==> src/rtl/snax_hwpe_arb_pkg.sv <==
// Shared types for the HWPE peripheral-port arbiter.
//   periph_req_t  : one register-port request (address, read/write, byte enables, write data)
//   arb_state_e   : arbiter FSM states
//   PeriphIdWidth : width of the transaction id carried on the shared port
package snax_hwpe_arb_pkg;

  localparam int PeriphIdWidth = 5;

  typedef struct packed {
    logic [31:0] add;
    logic        wen;   // 1 = read, 0 = write
    logic [3:0]  be;
    logic [31:0] data;
  } periph_req_t;

  typedef enum logic {
    IDLE  = 1'b0,
    ISSUE = 1'b1
  } arb_state_e;

endpackage

==> src/rtl/hwpe_ctrl_intf_periph.sv <==
// HWPE register (peripheral) port bundle.
//   master drives req/add/wen/be/data/id and receives gnt/r_valid/r_data/r_id.
interface hwpe_ctrl_intf_periph #(
  parameter int ID_WIDTH = 5
);
  logic                req;
  logic                gnt;
  logic [31:0]         add;
  logic                wen;
  logic [3:0]          be;
  logic [31:0]         data;
  logic [ID_WIDTH-1:0] id;
  logic                r_valid;
  logic [31:0]         r_data;
  logic [ID_WIDTH-1:0] r_id;

  modport master (
    output req, add, wen, be, data, id,
    input  gnt, r_valid, r_data, r_id
  );

  modport slave (
    input  req, add, wen, be, data, id,
    output gnt, r_valid, r_data, r_id
  );
endinterface

==> src/rtl/fifo_v3.sv <==
// Small synchronous FIFO used as a per-requester response buffer.
//   clk_i/rst_i : clock, synchronous active-high reset (empties the FIFO)
//   push_i/data_i/full_o  : write side; pushes while full are ignored
//   pop_i/data_o/empty_o  : read side; data_o shows the head entry
module fifo_v3 #(
  parameter int DATA_WIDTH = 32,
  parameter int DEPTH      = 2
) (
  input  logic                  clk_i,
  input  logic                  rst_i,
  input  logic                  push_i,
  input  logic [DATA_WIDTH-1:0] data_i,
  output logic                  full_o,
  output logic                  empty_o,
  input  logic                  pop_i,
  output logic [DATA_WIDTH-1:0] data_o
);
  localparam int PtrW = (DEPTH > 1) ? $clog2(DEPTH) : 1;
  localparam int CntW = $clog2(DEPTH + 1);

  logic [DATA_WIDTH-1:0] mem_q [DEPTH];
  logic [PtrW-1:0]       rd_ptr_q, wr_ptr_q;
  logic [CntW-1:0]       cnt_q;
  logic                  do_push, do_pop;

  assign full_o  = (cnt_q == CntW'(DEPTH));
  assign empty_o = (cnt_q == '0);
  assign data_o  = mem_q[rd_ptr_q];
  assign do_push = push_i & ~full_o;
  assign do_pop  = pop_i & ~empty_o;

  always_ff @(posedge clk_i) begin
    if (rst_i) begin
      rd_ptr_q <= '0;
      wr_ptr_q <= '0;
      cnt_q    <= '0;
    end else begin
      if (do_push) begin
        wr_ptr_q <= (wr_ptr_q == PtrW'(DEPTH - 1)) ? '0 : wr_ptr_q + 1'b1;
      end
      if (do_pop) begin
        rd_ptr_q <= (rd_ptr_q == PtrW'(DEPTH - 1)) ? '0 : rd_ptr_q + 1'b1;
      end
      case ({do_push, do_pop})
        2'b10:   cnt_q <= cnt_q + 1'b1;
        2'b01:   cnt_q <= cnt_q - 1'b1;
        default: cnt_q <= cnt_q;
      endcase
    end
  end

  // Storage holds data only, so it is left out of reset.
  always_ff @(posedge clk_i) begin
    if (do_push) begin
      mem_q[wr_ptr_q] <= data_i;
    end
  end

endmodule

==> src/rtl/snax_hwpe_periph_arbiter.sv <==
// Shares one HWPE register port between NumReq requesters.
//   req_valid_i/req_ready_o/req_i : per-requester request handshake and payload
//   rsp_valid_o/rsp_ready_i/rsp_data_o : per-requester response streams
//   periph : shared register port (master side)
//   err_o  : sticky flag for responses with an unknown id or no buffer room
// A requester may only issue while it holds a credit; credits equal the free
// slots of its response buffer, so a stalled consumer throttles only itself.
module snax_hwpe_periph_arbiter
  import snax_hwpe_arb_pkg::*;
#(
  parameter int NumReq   = 2,
  parameter int RspDepth = 2
) (
  input  logic                         clk_i,
  input  logic                         rst_i,
  input  logic        [NumReq-1:0]     req_valid_i,
  output logic        [NumReq-1:0]     req_ready_o,
  input  periph_req_t [NumReq-1:0]     req_i,
  output logic        [NumReq-1:0]     rsp_valid_o,
  input  logic        [NumReq-1:0]     rsp_ready_i,
  output logic        [NumReq-1:0][31:0] rsp_data_o,
  hwpe_ctrl_intf_periph.master         periph,
  output logic                         err_o
);
  localparam int IdxW = $clog2(NumReq);
  localparam int CrdW = $clog2(RspDepth + 1);

  arb_state_e             state_q, state_d;
  logic [IdxW-1:0]        rr_ptr_q, rr_ptr_d;
  logic [CrdW-1:0]        credit_q [NumReq];
  logic                   err_q, err_d;
  periph_req_t            pl_q;
  logic [PeriphIdWidth-1:0] id_q;

  logic [NumReq-1:0]      eligible, dec, push, pop, full, empty;
  logic [IdxW-1:0]        winner, idx;
  logic                   found, accept, rsp_err;
  int                     j;

  // Round-robin search starting at rr_ptr_q.
  always_comb begin
    eligible = '0;
    for (int i = 0; i < NumReq; i++) begin
      eligible[i] = req_valid_i[i] && (credit_q[i] != '0);
    end
    winner = '0;
    found  = 1'b0;
    idx    = '0;
    j      = 0;
    for (int k = 0; k < NumReq; k++) begin
      j = int'(rr_ptr_q) + k;
      if (j >= NumReq) j = j - NumReq;
      idx = IdxW'(j);
      if (!found && eligible[idx]) begin
        found  = 1'b1;
        winner = idx;
      end
    end
  end

  assign accept = (state_q == IDLE) && found && !rst_i;

  always_comb begin
    req_ready_o = '0;
    if (accept) req_ready_o[winner] = 1'b1;
  end

  always_comb begin
    state_d  = state_q;
    rr_ptr_d = rr_ptr_q;
    case (state_q)
      IDLE: begin
        if (accept) begin
          state_d  = ISSUE;
          rr_ptr_d = (winner == IdxW'(NumReq - 1)) ? '0 : winner + 1'b1;
        end
      end
      ISSUE: begin
        if (periph.gnt) state_d = IDLE;
      end
      default: state_d = IDLE;
    endcase
  end

  always_ff @(posedge clk_i) begin
    if (rst_i) begin
      state_q  <= IDLE;
      rr_ptr_q <= '0;
      pl_q     <= '0;
      id_q     <= '0;
      err_q    <= 1'b0;
    end else begin
      state_q  <= state_d;
      rr_ptr_q <= rr_ptr_d;
      err_q    <= err_d;
      if (accept) begin
        pl_q <= req_i[winner];
        id_q <= PeriphIdWidth'(winner);
      end
    end
  end

  // Outputs are forced idle combinationally so reset takes effect in its first cycle.
  assign periph.req  = (state_q == ISSUE) && !rst_i;
  assign periph.add  = rst_i ? '0 : pl_q.add;
  assign periph.wen  = rst_i ? 1'b0 : pl_q.wen;
  assign periph.be   = rst_i ? '0 : pl_q.be;
  assign periph.data = rst_i ? '0 : pl_q.data;
  assign periph.id   = rst_i ? '0 : id_q;
  assign err_o       = err_q && !rst_i;

  // Response steering: route by r_id, drop and flag anything unroutable.
  always_comb begin
    push    = '0;
    rsp_err = 1'b0;
    if (periph.r_valid && !rst_i) begin
      if (int'(periph.r_id) >= NumReq) begin
        rsp_err = 1'b1;
      end else begin
        for (int i = 0; i < NumReq; i++) begin
          if (periph.r_id == PeriphIdWidth'(i)) begin
            if (full[i]) rsp_err = 1'b1;
            else         push[i] = 1'b1;
          end
        end
      end
    end
    err_d = err_q | rsp_err;
  end

  assign rsp_valid_o = ~empty & {NumReq{~rst_i}};
  assign pop         = rsp_valid_o & rsp_ready_i;

  for (genvar g = 0; g < NumReq; g++) begin : gen_rsp_buf
    fifo_v3 #(
      .DATA_WIDTH(32),
      .DEPTH     (RspDepth)
    ) i_rsp_fifo (
      .clk_i  (clk_i),
      .rst_i  (rst_i),
      .push_i (push[g]),
      .data_i (periph.r_data),
      .full_o (full[g]),
      .empty_o(empty[g]),
      .pop_i  (pop[g]),
      .data_o (rsp_data_o[g])
    );
  end

  always_comb begin
    for (int i = 0; i < NumReq; i++) begin
      dec[i] = accept && (winner == IdxW'(i));
    end
  end

  // A pop without an accept is clamped at RspDepth: a response to an aborted
  // transaction may still be buffered and drained after reset.
  always_ff @(posedge clk_i) begin
    for (int i = 0; i < NumReq; i++) begin
      if (rst_i) begin
        credit_q[i] <= CrdW'(RspDepth);
      end else if (dec[i] && !pop[i]) begin
        credit_q[i] <= credit_q[i] - 1'b1;
      end else if (pop[i] && !dec[i] && (credit_q[i] != CrdW'(RspDepth))) begin
        credit_q[i] <= credit_q[i] + 1'b1;
      end
    end
  end

endmodule
==> src/flat_wrapper.sv <==
// flat-port wrapper written by rule: the top's interface ports become plain ports
module snax_hwpe_periph_arbiter_flat import snax_hwpe_arb_pkg::*;
#(
  parameter int NumReq   = 2,
  parameter int RspDepth = 2
)
  (clk_i, rst_i, req_valid_i, req_ready_o, req_i, rsp_valid_o, rsp_ready_i, rsp_data_o, err_o, periph_req, periph_add, periph_wen, periph_be, periph_data, periph_id, periph_gnt, periph_r_valid, periph_r_data, periph_r_id);
  hwpe_ctrl_intf_periph periph_i ();
  input  logic clk_i;
  input  logic rst_i;
  input  logic        [NumReq-1:0] req_valid_i;
  output logic        [NumReq-1:0] req_ready_o;
  input  periph_req_t [NumReq-1:0] req_i;
  output logic        [NumReq-1:0] rsp_valid_o;
  input  logic        [NumReq-1:0] rsp_ready_i;
  output logic        [NumReq-1:0][31:0] rsp_data_o;
  output logic err_o;
  output wire logic [$bits(periph_i.req)-1:0] periph_req;
  output wire logic [$bits(periph_i.add)-1:0] periph_add;
  output wire logic [$bits(periph_i.wen)-1:0] periph_wen;
  output wire logic [$bits(periph_i.be)-1:0] periph_be;
  output wire logic [$bits(periph_i.data)-1:0] periph_data;
  output wire logic [$bits(periph_i.id)-1:0] periph_id;
  input wire logic [$bits(periph_i.gnt)-1:0] periph_gnt;
  input wire logic [$bits(periph_i.r_valid)-1:0] periph_r_valid;
  input wire logic [$bits(periph_i.r_data)-1:0] periph_r_data;
  input wire logic [$bits(periph_i.r_id)-1:0] periph_r_id;
  assign periph_req = periph_i.req;
  assign periph_add = periph_i.add;
  assign periph_wen = periph_i.wen;
  assign periph_be = periph_i.be;
  assign periph_data = periph_i.data;
  assign periph_id = periph_i.id;
  assign periph_i.gnt = periph_gnt;
  assign periph_i.r_valid = periph_r_valid;
  assign periph_i.r_data = periph_r_data;
  assign periph_i.r_id = periph_r_id;
  snax_hwpe_periph_arbiter #(.NumReq(NumReq), .RspDepth(RspDepth)) u_core (.clk_i(clk_i), .rst_i(rst_i), .req_valid_i(req_valid_i), .req_ready_o(req_ready_o), .req_i(req_i), .rsp_valid_o(rsp_valid_o), .rsp_ready_i(rsp_ready_i), .rsp_data_o(rsp_data_o), .periph(periph_i), .err_o(err_o));
endmodule
==> config.mk <==
export PLATFORM = asap7
export DESIGN_NAME = snax_hwpe_periph_arbiter_flat
export DESIGN_NICKNAME = d
export VERILOG_FILES = /design/src/rtl/snax_hwpe_arb_pkg.sv /design/src/rtl/hwpe_ctrl_intf_periph.sv /design/src/rtl/fifo_v3.sv /design/src/rtl/snax_hwpe_periph_arbiter.sv /design/src/flat_wrapper.sv
export SDC_FILE = /design/constraint.sdc
export NUM_CORES = 1
export LEC_CHECK = 0
export BUFFER_PORTS_ARGS = -buffer_cell BUFx2_ASAP7_75t_R
export CAP_MARGIN = 20
export CORE_ASPECT_RATIO = 0.7
export CORE_UTILIZATION = 40
export CORNER = TC
export DETAILED_ROUTE_END_ITERATION = 10
export GPL_TIMING_DRIVEN = 1
export PLACE_DENSITY = 0.67
export SYNTH_ARGS = -nofsm -noshare
export SYNTH_HDL_FRONTEND = slang
export SYNTH_SLANG_ARGS = --single-unit
==> constraint.sdc <==
# times in ps, capacitances in fF
create_clock -name clk_i -period 295 [get_ports clk_i]
set_input_delay 59 -clock clk_i [delete_from_list [all_inputs] [get_ports clk_i]]
set_output_delay 59 -clock clk_i [all_outputs]
set_load 5 [all_outputs]
==> asap7_excerpts/config.mk <==
# From asap7/config.mk (excerpt)
# A value set with ?= is a default, which the design's own settings replace.
export DONT_USE_CELLS          = *x1p*_ASAP7* *xp*_ASAP7*
export DONT_USE_CELLS          += SDF* ICG*
export PLACE_DENSITY ?= 0.60
export MIN_ROUTING_LAYER       ?= M2
export MIN_CLK_ROUTING_LAYER   ?= M4
export MAX_ROUTING_LAYER       ?= M7
==> asap7_excerpts/tech.lef <==
# From asap7/lef/asap7_tech_1x_201209.lef (excerpt)
LAYER M1
  TYPE ROUTING ;
  DIRECTION VERTICAL ;
  PITCH 0.036 ;
  WIDTH 0.018 ;
END M1
LAYER M2
  TYPE ROUTING ;
  DIRECTION HORIZONTAL ;
  WIDTH 0.018 ;
  PITCH 0.045 0.036 ;
END M2
LAYER M3
  TYPE ROUTING ;
  DIRECTION VERTICAL ;
  PITCH 0.036 ;
  WIDTH 0.018 ;
END M3
LAYER M4
  TYPE ROUTING ;
  DIRECTION HORIZONTAL ;
  PITCH 0.048 ;
  WIDTH 0.024 ;
END M4
LAYER M5
  TYPE ROUTING ;
  DIRECTION VERTICAL ;
  PITCH 0.048 ;
  WIDTH 0.024 ;
END M5
LAYER M6
  TYPE ROUTING ;
  DIRECTION HORIZONTAL ;
  PITCH 0.064 ;
  WIDTH 0.032 ;
END M6
LAYER M7
  TYPE ROUTING ;
  DIRECTION VERTICAL ;
  PITCH 0.064 ;
  WIDTH 0.032 ;
  TYPE ROUTING ;
  DIRECTION VERTICAL ;
END M7
# From asap7/lef/asap7sc7p5t_28_R_1x_220121a.lef (excerpt)
SITE asap7sc7p5t
  CLASS CORE ;
  SIZE 0.054 BY 0.270 ;
END asap7sc7p5t
==> asap7_excerpts/setRC.tcl <==
# From asap7/setRC.tcl (excerpt)
# Resistance in kohm and capacitance in fF, per um of wire. Final timing uses extracted values instead.
set_layer_rc -layer M2 -resistance 4.62311E-02 -capacitance 1.84542E-01
set_layer_rc -layer M3 -resistance 3.63251E-02 -capacitance 1.53955E-01
set_layer_rc -layer M4 -resistance 2.03083E-02 -capacitance 1.89434E-01
set_layer_rc -layer M5 -resistance 1.93005E-02 -capacitance 1.71593E-01
set_layer_rc -layer M6 -resistance 1.18619E-02 -capacitance 1.76146E-01
set_layer_rc -layer M7 -resistance 1.25311E-02 -capacitance 1.47030E-01
set_wire_rc -signal -resistance 3.23151E-02 -capacitance 1.73323E-01
set_wire_rc -clock -resistance 5.13971E-02 -capacitance 1.44549E-01
==> asap7_excerpts/cells.lib <==
/* An excerpt, not the whole library; the values are those that the flow read. It holds, for a
   selection of cell families, the type with the most instances after synthesis of the first run. It
   also covers part of the worst setup path after layout of the first run. Delay tables are given
   for some arcs of that path, cut to the rows and columns near its slews and loads. Where several
   tables fit an arc's edges, the slowest sets its delay; tables that set no delay on this path are
   left out. All files have the units and conditions of the first. Other cells, attributes and
   tables are omitted. */
/* asap7/lib/NLDM/asap7sc7p5t_INVBUF_RVT_TT_nldm_220122.lib.gz */
library (asap7sc7p5t_INVBUF_RVT_TT_nldm_211120) {
  delay_model : table_lookup;
  capacitive_load_unit (1,ff);
  leakage_power_unit : "1pW";
  time_unit : "1ps";
  voltage_unit : "1V";
  nom_temperature : 25;
  nom_voltage : 0.7;
  operating_conditions (PVT_0P7V_25C) {
    process : 1;
    temperature : 25;
    voltage : 0.7;
  }
  lu_table_template (delay_template_7x7_x1) {
    variable_1 : input_net_transition;
    variable_2 : total_output_net_capacitance;
  }
  cell (BUFx12f_ASAP7_75t_R) {
    area : 0.26244;
    pin (Y) {
      direction : output;
      function : "A";
      timing () {
        related_pin : "A";
        timing_sense : positive_unate;
        timing_type : combinational;
        cell_fall (delay_template_7x7_x1) {
          index_1 ("5, 10, 20, 40");
          index_2 ("5.76, 11.52");
          values ( \
            "16.2531, 18.6136", \
            "18.1214, 20.4883", \
            "21.6225, 23.9807", \
            "27.5888, 30.0249" \
          );
        }
      }
    }
    pin (A) {
      direction : input;
      capacitance : 2.34288;
    }
  }
  cell (BUFx6f_ASAP7_75t_R) {
    area : 0.1458;
    pin (Y) {
      direction : output;
      function : "A";
      timing () {
        related_pin : "A";
        timing_sense : positive_unate;
        timing_type : combinational;
        cell_rise (delay_template_7x7_x1) {
          index_1 ("10, 20, 40");
          index_2 ("5.76, 11.52");
          values ( \
            "18.8364, 23.095", \
            "22.1322, 26.3731", \
            "27.1907, 31.4782" \
          );
        }
        cell_fall (delay_template_7x7_x1) {
          index_1 ("20, 40");
          index_2 ("2.88, 5.76, 11.52");
          values ( \
            "21.2604, 23.4789, 27.2467", \
            "27.2737, 29.6023, 33.501" \
          );
        }
      }
    }
    pin (A) {
      direction : input;
      capacitance : 1.20287;
    }
  }
  cell (INVx1_ASAP7_75t_R) {
    area : 0.04374;
    leakage_power () {
      value : 51.1588;
    }
    pin (Y) {
      direction : output;
      function : "!A";
    }
    pin (A) {
      direction : input;
      capacitance : 0.619928;
    }
  }
}
/* asap7/lib/NLDM/asap7sc7p5t_OA_RVT_TT_nldm_211120.lib.gz */
library (asap7sc7p5t_OA_RVT_TT_nldm_211120) {
  lu_table_template (delay_template_7x7_x1) {
    variable_1 : input_net_transition;
    variable_2 : total_output_net_capacitance;
  }
  cell (OA21x2_ASAP7_75t_R) {
    area : 0.10206;
    pin (Y) {
      direction : output;
      function : "(A1 * B) + (A2 * B)";
      timing () {
        related_pin : "B";
        timing_sense : positive_unate;
        timing_type : combinational;
        when : "(A1 * !A2)";
        cell_rise (delay_template_7x7_x1) {
          index_1 ("10, 20, 40");
          index_2 ("1.44, 2.88, 5.76");
          values ( \
            "22.9436, 26.6196, 33.0126", \
            "25.2324, 28.9025, 35.2839", \
            "29.2952, 33.0099, 39.4472" \
          );
        }
      }
    }
    pin (A1) {
      direction : input;
      capacitance : 0.554684;
    }
    pin (A2) {
      direction : input;
      capacitance : 0.584891;
    }
    pin (B) {
      direction : input;
      capacitance : 0.572654;
    }
  }
}
/* asap7/lib/NLDM/asap7sc7p5t_SEQ_RVT_TT_nldm_220123.lib */
library (asap7sc7p5t_SEQ_RVT_TT_nldm_220123) {
  lu_table_template (delay_template_7x7) {
    variable_1 : input_net_transition;
    variable_2 : total_output_net_capacitance;
  }
  cell (DFFHQNx1_ASAP7_75t_R) {
    area : 0.2916;
    leakage_power () {
      value : 229.737;
    }
    pin (QN) {
      direction : output;
      function : "IQN";
    }
    pin (CLK) {
      direction : input;
      capacitance : 0.474736;
    }
    pin (D) {
      direction : input;
      capacitance : 0.558822;
    }
    ff (IQN,IQNN) {
      clocked_on : "CLK";
      next_state : "!D";
    }
  }
  cell (DFFHQNx2_ASAP7_75t_R) {
    area : 0.30618;
    pin (QN) {
      direction : output;
      function : "IQN";
      timing () {
        related_pin : "CLK";
        timing_sense : non_unate;
        timing_type : rising_edge;
        cell_fall (delay_template_7x7) {
          index_1 ("10, 20");
          index_2 ("1.44, 2.88");
          values ( \
            "58.7106, 64.7409", \
            "62.0202, 68.0518" \
          );
        }
      }
    }
    pin (CLK) {
      direction : input;
      capacitance : 0.474859;
    }
    pin (D) {
      direction : input;
      capacitance : 0.559029;
    }
    ff (IQN,IQNN) {
      clocked_on : "CLK";
      next_state : "!D";
    }
  }
}
/* asap7/lib/NLDM/asap7sc7p5t_SIMPLE_RVT_TT_nldm_211120.lib.gz */
library (asap7sc7p5t_SIMPLE_RVT_TT_nldm_211120) {
  lu_table_template (delay_template_7x7_x1) {
    variable_1 : input_net_transition;
    variable_2 : total_output_net_capacitance;
  }
  cell (NAND2x1_ASAP7_75t_R) {
    area : 0.08748;
    leakage_power () {
      value : 91.2355;
    }
    pin (Y) {
      direction : output;
      function : "(!A) + (!B)";
    }
    pin (A) {
      direction : input;
      capacitance : 0.990183;
    }
    pin (B) {
      direction : input;
      capacitance : 0.990331;
    }
  }
  cell (NAND2x2_ASAP7_75t_R) {
    area : 0.1458;
    pin (Y) {
      direction : output;
      function : "(!A) + (!B)";
      timing () {
        related_pin : "B";
        timing_sense : negative_unate;
        timing_type : combinational;
        cell_rise (delay_template_7x7_x1) {
          index_1 ("5, 10, 20");
          index_2 ("1.44, 2.88");
          values ( \
            "8.55846, 11.6375", \
            "10.295, 13.3457", \
            "13.4508, 16.9193" \
          );
        }
      }
    }
    pin (A) {
      direction : input;
      capacitance : 1.92205;
    }
    pin (B) {
      direction : input;
      capacitance : 2.03952;
    }
  }
}
# Cells and area after synthesis of the first run, for the excerpt's cell types

Instances and area:

| library cell                  | count | area (µm²) |
|---|---|---|
| DFFHQNx1                      | 215   | 62.694 |
| NAND2x1                       | 168   | 14.697 |
| INVx1                         | 134   | 5.861 |
| OA21x2                        | 129   | 13.166 |
| BUFx6f                        | 7     | 1.021 |
| BUFx12f                       | 3     | 0.787 |
| types not in the excerpt (23) | 450   | 46.831 |
| total                         | 1106  | 145.056 |

# Worst setup path after layout of the first run, arc by arc

Loads are pin plus wire capacitance. Wire resistance can move a delay away from a plain table lookup.

Kind: reg2out
Launch clock arrival: 80.4 ps

Arc by arc:

| library cell | pins      | transitions  | wire delay to the input (ps) | slew at the input (ps) | fanout | load (fF) | cell delay (ps) | arrival at the output (ps) |
|---|---|---|---|---|---|---|---|---|
| DFFHQNx2     | CLK -> QN | rise -> fall | 0.0                          | 17.2                   | 2      | 2.67      | 66.2            | 146.6 |
| BUFx6f       | A -> Y    | fall -> fall | 0.2                          | 29.3                   | 3      | 8.99      | 27.7            | 174.5 |
| BUFx12f      | A -> Y    | fall -> fall | 2.3                          | 18.0                   | 2      | 5.23      | 20.6            | 197.4 |
| BUFx12f      | A -> Y    | fall -> fall | 0.4                          | 8.4                    | 6      | 7.07      | 17.8            | 215.6 |
| NAND2x2      | B -> Y    | fall -> rise | 0.8                          | 10.0                   | 1      | 0.62      | 8.5             | 225.0 |
| OA21x2       | B -> Y    | rise -> rise | 0.0                          | 16.9                   | 1      | 1.37      | 24.3            | 249.3 |
| BUFx6f       | A -> Y    | rise -> rise | 0.1                          | 11.8                   | 1      | 6.17      | 18.8            | 268.3 |

Arrival time: 270.3 ps
Data required time: 236.0 ps
Slack: -34.3 ps

==> tab_implementation.tex, run 1 <==
\begin{tabular}{lr}
\hline
Metric & Value \\
\hline
\multicolumn{2}{l}{\textbf{Synth}} \\
\quad Synthesized netlist cell count & about 1.1k \\
\quad Proportion of register bits with asynchronous set or reset after synthesis & 0 \\
\quad Synth top area share & 0.432 \\
\quad Area leader, netlist & DFFHQNx1\_ASAP7\_75t\_R \\
\quad Post-synthesis sequential element count & around 220 \\
\quad Primary flip-flop cell chosen by synthesis mapping & DFFHQNx1\_ASAP7\_75t\_R \\
\quad Cell area after synthesis & 145 sq um \\
\quad Sequential element share of the synthesized area & 0.432 \\
\quad Most frequent cell after synthesis & DFFHQNx1\_ASAP7\_75t\_R \\
\quad Top post-synthesis cells by count & 215 x DFFHQNx1\_ASAP7\_75t\_R, 168 x NAND2x1\_ASAP7\_75t\_R, 134 x INVx1\_ASAP7\_75t\_R \\
\quad Synth area leaders & DFFHQNx1\_ASAP7\_75t\_R 43\%, NAND2x1\_ASAP7\_75t\_R 10\%, OA21x2\_ASAP7\_75t\_R 9.1\% \\
\quad Mean Syn Cell Area & 0.131 sq um \\
\quad Library cells used by synthesis & 29 \\
\quad Warnings from Yosys & 1 \\
\multicolumn{2}{l}{\textbf{STA}} \\
\quad Setup TNS after final layout & -1683 ps \\
\quad Ratio of final minimum period to clock period & 1.12 \\
\quad Post-route setup slack & -34.3 ps \\
\quad Number of failing hold endpoints at the final stage & 0 \\
\quad Slew at the pin with the worst max-slew slack & between 150 and 200 ps \\
\quad RSZ-0062 raised after global routing & yes \\
\quad Final number of setup-violating endpoints & 73 \\
\quad Max Clock Freq & 3040 MHz \\
\quad Final critical delay including setup and external delays & 329 ps \\
\quad Final clock skew & 6.88 ps \\
\quad Hold Worst Slack & 3.00 ps \\
\quad Max Transition Viols Final & 0 \\
\quad Relative max-transition margin & 0.478 \\
\multicolumn{2}{l}{\textbf{Floorplan}} \\
\quad Die H & between 15 and 20 um \\
\quad Die Footprint & between 400 and 500 sq um \\
\quad Cell Rows & 58 \\
\quad Die Wd & 24.8 um \\
\quad Top Ports & 327 \\
\quad Initial core utilization & 0.407 \\
\quad Std-Cell Core Area & 356 sq um \\
\multicolumn{2}{l}{\textbf{Global route}} \\
\quad Overall track demand over capacity in global routing & 0.0944 \\
\quad Vias in the first global route & 10.2k \\
\quad Sum of overflow across all layers after global routing & 0 \\
\quad First-pass GRT wire length & 5.41 mm \\
\quad Largest net degree at the start of global routing & 72 \\
\multicolumn{2}{l}{\textbf{Routing}} \\
\quad Number of DRC violations after detailed routing & 0 \\
\quad Via-to-Cell Ratio & 7.02 \\
\quad Residual antenna-violating net count after detailed routing & 0 \\
\quad Router iterations before antenna repair & 4 \\
\quad 1st-iter DRT viols & $\sim$290 \\
\quad Total routed wirelength & 3.60 mm \\
\quad Number of vias in the routed layout & $\sim$11k \\
\quad Wire length per cell & around 2.3 um \\
\multicolumn{2}{l}{\textbf{Setup path}} \\
\quad CP Max Fanout & 6 \\
\quad Cell with the biggest individual delay on the critical path & DFFHQNx2\_ASAP7\_75t\_R \\
\quad Dominant delay contributor by cell family on the critical path & buffers and inverters \\
\quad Data arrival time at the worst-slack endpoint & roughly 270 ps \\
\quad Required time of the worst setup path & 236 ps \\
\quad Setup crit end kind & output pin \\
\quad Startpoint-to-endpoint class of the critical path & flip-flop to output pin \\
\quad Cell-by-cell listing of the critical path & BUFx6f > BUFx12f > BUFx12f > NAND2x2 > OA21x2 > BUFx6f \\
\quad Delay contributed by the slowest stage of the critical path & 66 ps \\
\quad Number of buffers and inverters on the critical path & 4 \\
\quad CP startpoint kind & flip-flop \\
\quad Register-to-Register Setup Slack & -1 ps \\
\multicolumn{2}{l}{\textbf{Placed design}} \\
\quad Placed Cells incl. Taps & 1513 \\
\quad Total half-perimeter wirelength after legalization and detailed placement & 2.51 mm \\
\quad Final weighted congestion in routability-driven placement & 0.557 \\
\quad Total of buffers placed on input and output ports & 322 \\
\multicolumn{2}{l}{\textbf{Clock tree}} \\
\quad CTS tree & done \\
\quad Number of sinks driven by the clock tree & between 200 and 250 \\
\quad Clock Tree Root & BUFx8\_ASAP7\_75t\_R \\
\quad Htree depth & 1 \\
\quad Clock insertion delay at the later pin of the skew report & 82 ps \\
\quad Clock tree buffer depth & 3 \\
\quad TritonCTS buffer count & 14 \\
\quad Clock-pin slew on the worst setup and hold paths & around 19 ps \\
\multicolumn{2}{l}{\textbf{Finish}} \\
\quad Share of post-route cells with drive strength above 1 & 0.523 \\
\quad Number of cells in the finished layout apart from fillers & 1564 \\
\quad Total Nets Final & approximately 1.6k \\
\quad P\&R area growth vs syn & 30.0\% \\
\quad Diode count & 0 \\
\multicolumn{2}{l}{\textbf{Power and ir drop}} \\
\quad Ratio of total power to cell area & approximately 13000 nW/um\^{}2 \\
\quad Maximum ir drop on the vdd rail & 4430 uV \\
\quad Leakage component of the power & 201 nW \\
\quad Total chip power & 0.00254 W \\
\multicolumn{2}{l}{\textbf{Run status}} \\
\quad Violated checks & negative setup slack \\
\quad Status & finished, violations left \\
\multicolumn{2}{l}{\textbf{Flow run}} \\
\quad Max capacitance violation total & 0 \\
\multicolumn{2}{l}{\textbf{Hold path}} \\
\quad Type of the most critical hold path & input port to flip-flop \\
\hline
\end{tabular}
-- registers in the layout, indices dropped and copies added, names as in the netlist, named ones only --
register                                flops
u_core.gen_rsp_buf.i_rsp_fifo.mem_q       128
u_core.pl_q                                69
u_core.credit_q                             4
u_core.gen_rsp_buf.i_rsp_fifo.cnt_q         4
u_core.gen_rsp_buf.i_rsp_fifo.rd_ptr_q      2
u_core.gen_rsp_buf.i_rsp_fifo.wr_ptr_q      2
u_core.err_q                                1
u_core.id_q                                 1
u_core.rr_ptr_q                             1
u_core.state_q                              1
-- cell families after synthesis --
kind of cell           after synthesis  synth area share
XOR/XNOR                             7           0.00774
buffers and inverters              222            0.0939
AND/OR/NAND/NOR                    373             0.227
AO/OA/AOI/OAI                      288             0.239
other                                1          0.000302
flip-flops                         215             0.432
-- layout by cell type, fill, tap and decap left out, types with 2 or more instances in the layout --
cell / synthesis / routed
XNOR2x2_ASAP7_75t_R: 7 / 7
AND4x1_ASAP7_75t_R: 4 / 3
INVx1_ASAP7_75t_R: 134 / 134
AO222x2_ASAP7_75t_R: 69 / 69
DFFHQNx2_ASAP7_75t_R: 0 / 2
BUFx16f_ASAP7_75t_R: 0 / 13
BUFx10_ASAP7_75t_R: 0 / 5
TIELOx1_ASAP7_75t_R: 1 / 4
OA211x2_ASAP7_75t_R: 5 / 5
AO22x1_ASAP7_75t_R: 3 / 3
BUFx12f_ASAP7_75t_R: 3 / 15
OA21x2_ASAP7_75t_R: 129 / 129
BUFx8_ASAP7_75t_R: 0 / 3
AOI21x1_ASAP7_75t_R: 2 / 2
AND2x2_ASAP7_75t_R: 73 / 72
AO21x1_ASAP7_75t_R: 41 / 41
NAND2x2_ASAP7_75t_R: 0 / 40
NAND2x1_ASAP7_75t_R: 168 / 128
BUFx6f_ASAP7_75t_R: 7 / 81
BUFx2_ASAP7_75t_R: 61 / 265
OR2x2_ASAP7_75t_R: 4 / 4
OR3x1_ASAP7_75t_R: 3 / 3
OR4x1_ASAP7_75t_R: 6 / 6
AND3x1_ASAP7_75t_R: 5 / 5
OAI21x1_ASAP7_75t_R: 37 / 37
NOR2x1_ASAP7_75t_R: 108 / 108
BUFx3_ASAP7_75t_R: 15 / 41
DFFHQNx1_ASAP7_75t_R: 215 / 213
-- worst register-to-register path: cells and delay by family, from the launching register on --
kind                   cells  stage delay [ps]
AO/OA/AOI/OAI              2              106
AND/OR/NAND/NOR            3               61
flip-flops                 1               65
buffers and inverters      2               56
-- metal layers --
layer	routed length [um]	track usage
M2	1370	0.218
M3	1520	0.168
M4	405	0.0398
M5	313	0.0425
M6	0	0
M7	0	0
-- layout make-up --
cell class | count | area [sq um]
Clock inverter | 2 | 0.423
Inverter | 135 | 5.93
Tap cell | 116 | 3.38
Timing Repair Buffer | 403 | 39.2
Sequential cell | 215 | 62.7
Multi-Input combinational cell | 668 | 71.1
Fill cell | 1782 | 167
Clock buffer | 21 | 5.57
Tie cell | 4 | 0.175
-- power by group --
| part | switching (W) | internal (W) |
|---|---|---|
| Combinational | 0.000330 | 0.000402 |
| Sequential | 0.0000822 | 0.00101 |
| Clock | 0.000314 | 0.000402 |
| Total | 0.000726 | 0.00182 |
-- stage by stage --
| step | worst slack, ps | util | cell area [sq um] |
|---|---|---|---|
| global route | -41.2 | 0.530 | 189 |
| floorplan | -10.5 | - | 145 |
| finish | -34.3 | 0.530 | 189 |
| detailed placement | -31.6 | 0.478 | 170 |
| global placement | -30.0 | 0.478 | 170 |
| CTS | -36.3 | 0.526 | 187 |
-- path summary, 6_finish.rpt --
kind,start,end,depth (start not counted)
max,flip-flop,rsp_data_o[4],6
min,periph_r_data[10],u_core.gen_rsp_buf[1].i_rsp_fifo.mem_q[0][10],2
max reg2reg,u_core.credit_q[1][0],u_core.pl_q[13],7
min reg2reg,u_core.gen_rsp_buf[0].i_rsp_fifo.mem_q[0][1],u_core.gen_rsp_buf[0].i_rsp_fifo.mem_q[0][1],1
-- timing repair --
action	4_1_cts	5_1_grt
endpoints found under the hold margin	3	2
hold buffers	3	2
gates resized for setup	259	20
setup buffers	11	1
gates cloned	11	1
pin swaps	14	5
endpoints found under the setup margin	65	98
No activity file was read; power rests on OpenSTA's default activity.
==> run 2: changes to the inputs <==
Settings changed: PLACE_DENSITY 0.67 to 0.71.
==> tab_implementation.tex, run 2 (synthesis results as in run 1) <==
\begin{tabular}{lr}
\hline
Metric & Value \\
\hline
\multicolumn{2}{l}{\textbf{Setup path}} \\
\quad Reg2Reg Launch Point & u\_core.credit\_q[1][0] \\
\quad Data arrival time at the worst-slack endpoint & 271 ps \\
\quad Setup crit end kind & output pin \\
\quad Worst r2r path cells & 7 \\
\quad CP startpoint kind & flip-flop \\
\quad Endpoint of the worst setup timing path & rsp\_data\_o[39] \\
\quad Cell with the biggest individual delay on the critical path & DFFHQNx2\_ASAP7\_75t\_R \\
\quad Required time of the worst setup path & 236 ps \\
\quad Cell-by-cell listing of the critical path & BUFx12f > BUFx12f > NAND2x2 > OA21x2 > BUFx6f \\
\quad Register-to-Register Setup Slack & 9 ps \\
\quad CP Max Fanout & 8 \\
\quad Startpoint-to-endpoint class of the critical path & flip-flop to output pin \\
\quad Delay contributed by the slowest stage of the critical path & 68 ps \\
\quad Worst reg2reg path endpoint & u\_core.pl\_q[15] \\
\quad Cell repeated most along the worst path & BUFx12f\_ASAP7\_75t\_R \\
\multicolumn{2}{l}{\textbf{STA}} \\
\quad Max Clock Freq & just over 3000 MHz \\
\quad Final critical delay including setup and external delays & 330 ps \\
\quad Post-route setup slack & -34.8 ps \\
\quad Final number of setup-violating endpoints & 66 \\
\quad Relative max-transition margin & 0.507 \\
\quad Ratio of final minimum period to clock period & 1.12 \\
\quad RSZ-0062 raised after global routing & yes \\
\quad Slew at the pin with the worst max-slew slack & 158 ps \\
\quad Final clock skew & 7.57 ps \\
\quad Hold Worst Slack & 3.50 ps \\
\quad Number of failing hold endpoints at the final stage & 0 \\
\quad Max Transition Viols Final & 0 \\
\multicolumn{2}{l}{\textbf{Routing}} \\
\quad Router iterations before antenna repair & 4 \\
\quad Wire length per cell & 2.22 um \\
\quad Number of DRC violations after detailed routing & 0 \\
\quad Number of vias in the routed layout & 10.9k \\
\quad Total routed wirelength & 3.48 mm \\
\quad Residual antenna-violating net count after detailed routing & 0 \\
\quad 1st-iter DRT viols & 220 \\
\quad Via-to-Cell Ratio & 6.97 \\
\multicolumn{2}{l}{\textbf{Floorplan}} \\
\quad Die Wd & 24.8 um \\
\quad Initial core utilization & 0.407 \\
\quad Die H & $\sim$18 um \\
\quad Std-Cell Core Area & 356 sq um \\
\quad Cell Rows & 58 \\
\quad Die Footprint & 444 sq um \\
\quad Top Ports & about 330 \\
\multicolumn{2}{l}{\textbf{Clock tree}} \\
\quad Clock Tree Root & BUFx8\_ASAP7\_75t\_R \\
\quad TritonCTS buffer count & 14 \\
\quad CTS tree & done \\
\quad Clock-pin slew on the worst setup and hold paths & 16 ps \\
\quad Number of sinks driven by the clock tree & between 200 and 250 \\
\quad Clock insertion delay at the later pin of the skew report & just over 80 ps \\
\quad Htree depth & 1 \\
\quad Clock tree buffer depth & 3 \\
\multicolumn{2}{l}{\textbf{Run status}} \\
\quad Status & finished, violations left \\
\quad Violated checks & negative setup slack \\
\multicolumn{2}{l}{\textbf{Finish}} \\
\quad Core utilization of the finished layout & 0.525 \\
\quad Biggest register & u\_core.gen\_rsp\_buf.i\_rsp\_fifo.mem\_q \\
\quad Fillcell total & 1740 \\
\quad Finished layout cell area & 187 sq um \\
\quad Diode count & 0 \\
\quad P\&R area growth vs syn & 28.7\% \\
\quad Share of post-route cells with drive strength above 1 & 0.514 \\
\quad Most used cells in the layout excluding fill and tap cells & 263 x BUFx2\_ASAP7\_75t\_R, 213 x DFFHQNx1\_ASAP7\_75t\_R, 141 x NAND2x1\_ASAP7\_75t\_R \\
\quad Biggest regs & u\_core.gen\_rsp\_buf.i\_rsp\_fifo.mem\_q: 128 flops, u\_core.pl\_q: 69 flops \\
\quad Total Nets Final & 1623 \\
\quad Max FFs per register & 128 \\
\quad Commonest non-fill, non-tap cell in the layout & BUFx2\_ASAP7\_75t\_R \\
\multicolumn{2}{l}{\textbf{Placed design}} \\
\quad Total of buffers placed on input and output ports & 322 \\
\quad Placed inst area & 171 sq um \\
\quad Worst setup slack after placement & -28.8 ps \\
\quad Final weighted congestion in routability-driven placement & roughly 0.55 \\
\quad Total half-perimeter wirelength after legalization and detailed placement & between 2 and 3 mm \\
\multicolumn{2}{l}{\textbf{Global route}} \\
\quad Vias in the first global route & 10.1k \\
\quad Overall track demand over capacity in global routing & 0.0896 \\
\quad Sum of overflow across all layers after global routing & 0 \\
\quad Largest net degree at the start of global routing & 71 \\
\quad First-pass GRT wire length & 5.21 mm \\
\multicolumn{2}{l}{\textbf{Power and ir drop}} \\
\quad Total chip power & 0.00252 W \\
\quad Maximum ir drop on the vdd rail & about 5000 uV \\
\quad Ratio of total power to cell area & 13500 nW/um\^{}2 \\
\quad Switching power summed over all nets & 0.000729 W \\
\quad Leakage component of the power & 196 nW \\
\quad Sw frac & 0.289 \\
\quad Combinational cell fraction of total power & 0.288 \\
\quad Clock share of power & 0.280 \\
\quad Proportion of power drawn by flip-flops and latches & 0.432 \\
\quad Cell internal power dissipation & 0.00179 W \\
\multicolumn{2}{l}{\textbf{Hold path}} \\
\quad Type of the most critical hold path & input port to flip-flop \\
\multicolumn{2}{l}{\textbf{Flow run}} \\
\quad Max capacitance violation total & 0 \\
\hline
\end{tabular}
## run 2: metrics by stage
| stage | cells | TNS (ps) |
|---|---|---|
| after global routing | 1564 | -2310 |
| final | 1564 | -1745 |
| after global placement | 1513 | -1735 |
| after floorplan | 1109 | -210 |
| after detailed placement | 1513 | -1997 |
| after CTS | 1557 | -1633 |
## run 2: routing by layer
layer	global-route usage	wire length, um	vias up	share of wire
M5	0.0331	252	2	0.072
M4	0.0416	375	274	0.11
M1	-	-	4304	-
M2	0.204	1350	5657	0.39
M6	0	0	0	0
M3	0.163	1500	668	0.43
M7	0	0	-	0
## run 2: worst max-delay path, delay by kind of cell (launching register included)
kind	cells	cell delay [ps]
compound gates	1	26
buf+inv	3	73
flops	1	68
simple gates	1	10
## run 2: worst min-delay path by stage
stage                                                        startpoint                                             to  slack, ps  cells past startpoint
after global routing                                   periph_r_data[0]   u_core.gen_rsp_buf[1].i_rsp_fifo.mem_q[0][0]        0.4                      2
final                                                 periph_r_data[27]  u_core.gen_rsp_buf[1].i_rsp_fifo.mem_q[0][27]          3                      2
after global placement    u_core.gen_rsp_buf[0].i_rsp_fifo.mem_q[0][24]  u_core.gen_rsp_buf[0].i_rsp_fifo.mem_q[0][24]         53                      1
after detailed placement  u_core.gen_rsp_buf[0].i_rsp_fifo.mem_q[0][21]  u_core.gen_rsp_buf[0].i_rsp_fifo.mem_q[0][21]         54                      1
after floorplan            u_core.gen_rsp_buf[0].i_rsp_fifo.mem_q[0][0]   u_core.gen_rsp_buf[0].i_rsp_fifo.mem_q[0][0]         52                      1
after CTS                                             periph_r_data[27]  u_core.gen_rsp_buf[1].i_rsp_fifo.mem_q[0][27]        0.8                      2
## run 2: cell type report
type	instances	area, sq um	area share
Clock inverter	2	0.496	0.00265
Tap cell	116	3.38	0.0181
Multi-Input combinational cell	668	70.3	0.377
Sequential cell	215	62.7	0.336
Clock buffer	22	5.41	0.0290
Timing Repair Buffer	402	38.3	0.205
Tie cell	4	0.175	0.000937
Inverter	135	5.93	0.0318
## run 2: power groups by stage
stage	Combinational [W]	Clock [W]	Sequential [W]
2_1_floorplan	0.000468	0	0.00111
4_1_cts	0.000697	0.000715	0.00109
3_5_place_dp	0.000633	0	0.00111
5_1_grt	0.000753	0.000740	0.00109
6_report	0.000725	0.000707	0.00109
3_3_place_gp	0.000630	0	0.00111
## run 2: timing repair
action	CTS	global route
endpoints found under the setup margin	66	121
setup buffers	12	2
gates resized for setup	141	89
hold buffers	5	1
gates cloned	3	4
pin swaps	6	6
endpoints found under the hold margin	5	1
==> run 3: changes to the inputs <==
--- a/config.mk
+++ b/config.mk
@@ -14,4 +14,5 @@
 export GPL_TIMING_DRIVEN = 1
 export PLACE_DENSITY = 0.71
+export REMOVE_ABC_BUFFERS = 1
 export SYNTH_ARGS = -nofsm -noshare
 export SYNTH_HDL_FRONTEND = slang
--- a/constraint.sdc
+++ b/constraint.sdc
@@ -3,3 +3,3 @@
 set_input_delay 59 -clock clk_i [delete_from_list [all_inputs] [get_ports clk_i]]
 set_output_delay 59 -clock clk_i [all_outputs]
-set_load 5 [all_outputs]
+set_load 0.5 [all_outputs]
==> tab_implementation.tex, run 3 (synthesis results as in run 1) <==
\begin{tabular}{lr}
\hline
Metric & Value \\
\hline
\multicolumn{2}{l}{\textbf{Run status}} \\
\quad Status & finished, violations left \\
\quad Violated checks & negative setup slack \\
\multicolumn{2}{l}{\textbf{Clock tree}} \\
\quad Clock insertion delay at the later pin of the skew report & 79 ps \\
\quad CTS tree & done \\
\quad Post-CTS Hold Buffers & 0 \\
\quad Clock-pin slew on the worst setup and hold paths & 18 ps \\
\quad Htree depth & 1 \\
\quad Clock Tree Root & BUFx8\_ASAP7\_75t\_R \\
\quad Number of sinks driven by the clock tree & 215 \\
\quad TritonCTS buffer count & 13 \\
\quad Clock tree buffer depth & 3 \\
\multicolumn{2}{l}{\textbf{Placed design}} \\
\quad Final weighted congestion in routability-driven placement & $\sim$0.57 \\
\quad Total of buffers placed on input and output ports & 322 \\
\quad Placed inst area & 171 sq um \\
\quad Total half-perimeter wirelength after legalization and detailed placement & 2.64 mm \\
\multicolumn{2}{l}{\textbf{Setup path}} \\
\quad CP Max Fanout & 22 \\
\quad Startpoint-to-endpoint class of the critical path & flip-flop to output pin \\
\quad Cell-by-cell listing of the critical path & BUFx6f > BUFx12f > NAND2x1 > OA21x2 > BUFx2 \\
\quad Reg2Reg Launch Point & u\_core.credit\_q[1][0] \\
\quad Worst r2r path cells & 7 \\
\quad Worst reg2reg path endpoint & u\_core.pl\_q[25] \\
\quad Cell with the biggest individual delay on the critical path & DFFHQNx2\_ASAP7\_75t\_R \\
\quad CP startpoint kind & flip-flop \\
\quad Required time of the worst setup path & 236 ps \\
\quad Register-to-Register Setup Slack & 3 ps \\
\quad Data arrival time at the worst-slack endpoint & 257 ps \\
\quad Delay contributed by the slowest stage of the critical path & 60 ps \\
\quad Setup crit end kind & output pin \\
\multicolumn{2}{l}{\textbf{Finish}} \\
\quad Share of post-route cells with drive strength above 1 & 0.506 \\
\quad Finished layout cell area & 180 sq um \\
\quad Biggest register & u\_core.gen\_rsp\_buf.i\_rsp\_fifo.mem\_q \\
\quad Most used cells in the layout excluding fill and tap cells & 305 x BUFx2\_ASAP7\_75t\_R, 213 x DFFHQNx1\_ASAP7\_75t\_R, 151 x NAND2x1\_ASAP7\_75t\_R \\
\quad Fillcell total & 1802 \\
\quad Commonest non-fill, non-tap cell in the layout & BUFx2\_ASAP7\_75t\_R \\
\quad Total Nets Final & 1614 \\
\quad Core utilization of the finished layout & 0.505 \\
\quad Diode count & 0 \\
\quad Max FFs per register & 128 \\
\quad P\&R area growth vs syn & 24.0\% \\
\quad Biggest regs & u\_core.gen\_rsp\_buf.i\_rsp\_fifo.mem\_q: 128 flops, u\_core.pl\_q: 69 flops \\
\multicolumn{2}{l}{\textbf{Floorplan}} \\
\quad Top Ports & 327 \\
\quad Std-Cell Core Area & approximately 360 sq um \\
\quad Die H & 17.9 um \\
\quad Cell Rows & 58 \\
\quad Initial core utilization & 0.407 \\
\quad Die Footprint & 444 sq um \\
\quad Die Wd & between 20 and 25 um \\
\multicolumn{2}{l}{\textbf{Power and ir drop}} \\
\quad Clock share of power & 0.271 \\
\quad Ratio of total power to cell area & about 12000 nW/um\^{}2 \\
\quad Switching power summed over all nets & about 0.00056 W \\
\quad Sw frac & 0.255 \\
\quad Proportion of power drawn by flip-flops and latches & 0.492 \\
\quad Maximum ir drop on the vdd rail & 4910 uV \\
\quad Leakage component of the power & around 180 nW \\
\quad Cell internal power dissipation & around 0.0016 W \\
\quad Combinational cell fraction of total power & 0.237 \\
\multicolumn{2}{l}{\textbf{Flow run}} \\
\quad Max capacitance violation total & 0 \\
\multicolumn{2}{l}{\textbf{STA}} \\
\quad Number of failing hold endpoints at the final stage & 0 \\
\quad Ratio of final minimum period to clock period & 1.07 \\
\quad Final clock skew & roughly 6 ps \\
\quad Max Transition Viols Final & 0 \\
\quad Post-route setup slack & -21.4 ps \\
\quad RSZ-0062 raised after global routing & yes \\
\quad Final number of setup-violating endpoints & 84 \\
\quad Slew at the pin with the worst max-slew slack & 199 ps \\
\quad Max Clock Freq & 3160 MHz \\
\quad Relative max-transition margin & 0.378 \\
\quad Final critical delay including setup and external delays & 316 ps \\
\multicolumn{2}{l}{\textbf{Hold path}} \\
\quad Destination of the worst hold path & u\_core.state\_q \\
\quad Hold Path Depth & 3 \\
\quad Type of the most critical hold path & input port to flip-flop \\
\quad Launch instance of the worst min-delay path & periph\_gnt \\
\multicolumn{2}{l}{\textbf{Routing}} \\
\quad Wire length per cell & 2.25 um \\
\quad Number of DRC violations after detailed routing & 0 \\
\quad 1st-iter DRT viols & 239 \\
\quad Number of vias in the routed layout & 11.0k \\
\quad Residual antenna-violating net count after detailed routing & 0 \\
\quad Router iterations before antenna repair & 4 \\
\quad Total routed wirelength & 3.50 mm \\
\quad Via-to-Cell Ratio & just over 7 \\
\multicolumn{2}{l}{\textbf{Global route}} \\
\quad Vias in the first global route & 10.3k \\
\quad First-pass GRT wire length & 5.29 mm \\
\quad Largest net degree at the start of global routing & 73 \\
\quad Overall track demand over capacity in global routing & 0.0913 \\
\quad Sum of overflow across all layers after global routing & 0 \\
\hline
\end{tabular}
run 3: cell types whose count changed in the layout (fill, tap and decap cells not counted), sizes merged:
| cell | delta |
|---|---|
| BUF | -13 |
| INV | +2 |
| CKINVDC | -1 |
run 3: final cells by class:
cell class	instances	area, sq um	share of cell area
clock inverters	3	0.219	0.00122
flip-flops and latches	215	62.7	0.349
inverters	135	5.93	0.0330
tie cells	4	0.175	0.000973
multi-input cells	668	70.0	0.389
well taps	116	3.38	0.0188
repair buffers	394	33.2	0.185
clock buffers	17	4.24	0.0236
run 3: repair_timing:
item | CTS | global route
endpoints found under the setup margin | 63 | 81
setup buffers | 13 | 2
cloned | 3 | 1
gates resized for setup | 22 | 44
pin swaps | 5 | 0
run 3: worst max-delay path, delay by kind of cell (launching register included):
kind                   cells  cell delay, ps
and+or+nand+nor            1              18
AOI/OAI and AO/OA          1              23
DFF                        1              60
buffers and inverters      3              67
run 3: power by group through the flow:
stage / sequential, W / combinational (W) / clock (W)
CTS: 0.00108 / 0.000516 / 0.000607
floorplan: 0.00111 / 0.000314 / 0
detailed placement: 0.00111 / 0.000498 / 0
global route: 0.00109 / 0.000549 / 0.000632
global placement: 0.00111 / 0.000494 / 0
finish: 0.00109 / 0.000523 / 0.000597
run 3: metrics by stage:
stage          worst slack, ps  instances  hold WS (ps)  setup TNS, ps  total power [W]
2_1_floorplan             -169       1022          52.2         -33394          0.00142
3_3_place_gp             -20.0       1513          53.2          -1135          0.00161
3_5_place_dp             -20.5       1513          53.6          -1266          0.00161
4_1_cts                  -18.6       1549          3.12          -1013          0.00221
5_1_grt                  -31.3       1552         0.398          -1715          0.00227
6_report                 -21.4       1552          4.72          -1153          0.00221
run 3: how the worst max path moves through the flow:
stage / startpoint / end / slack, ps / depth (start not counted)
global placement: periph_r_id[1] / u_core.gen_rsp_buf[0].i_rsp_fifo.mem_q[1][8] / -20 / 8
finish: flip-flop / rsp_data_o[9] / -21 / 5
CTS: flip-flop / rsp_data_o[3] / -19 / 5
floorplan: periph_r_id[1] / u_core.gen_rsp_buf[1].i_rsp_fifo.wr_ptr_q / -169 / 4
global route: flip-flop / rsp_data_o[54] / -31 / 5
detailed placement: periph_r_id[1] / u_core.gen_rsp_buf[0].i_rsp_fifo.mem_q[1][8] / -21 / 8
run 3: routing by layer:
layer  routed length (um)  up-vias  track usage
M1                      -     4283            -
M2                   1280     5675        0.201
M3                   1540      660        0.171
M4                    301      345       0.0265
M5                    379        0       0.0528
M6                      0        0            0
M7                      0        -            0
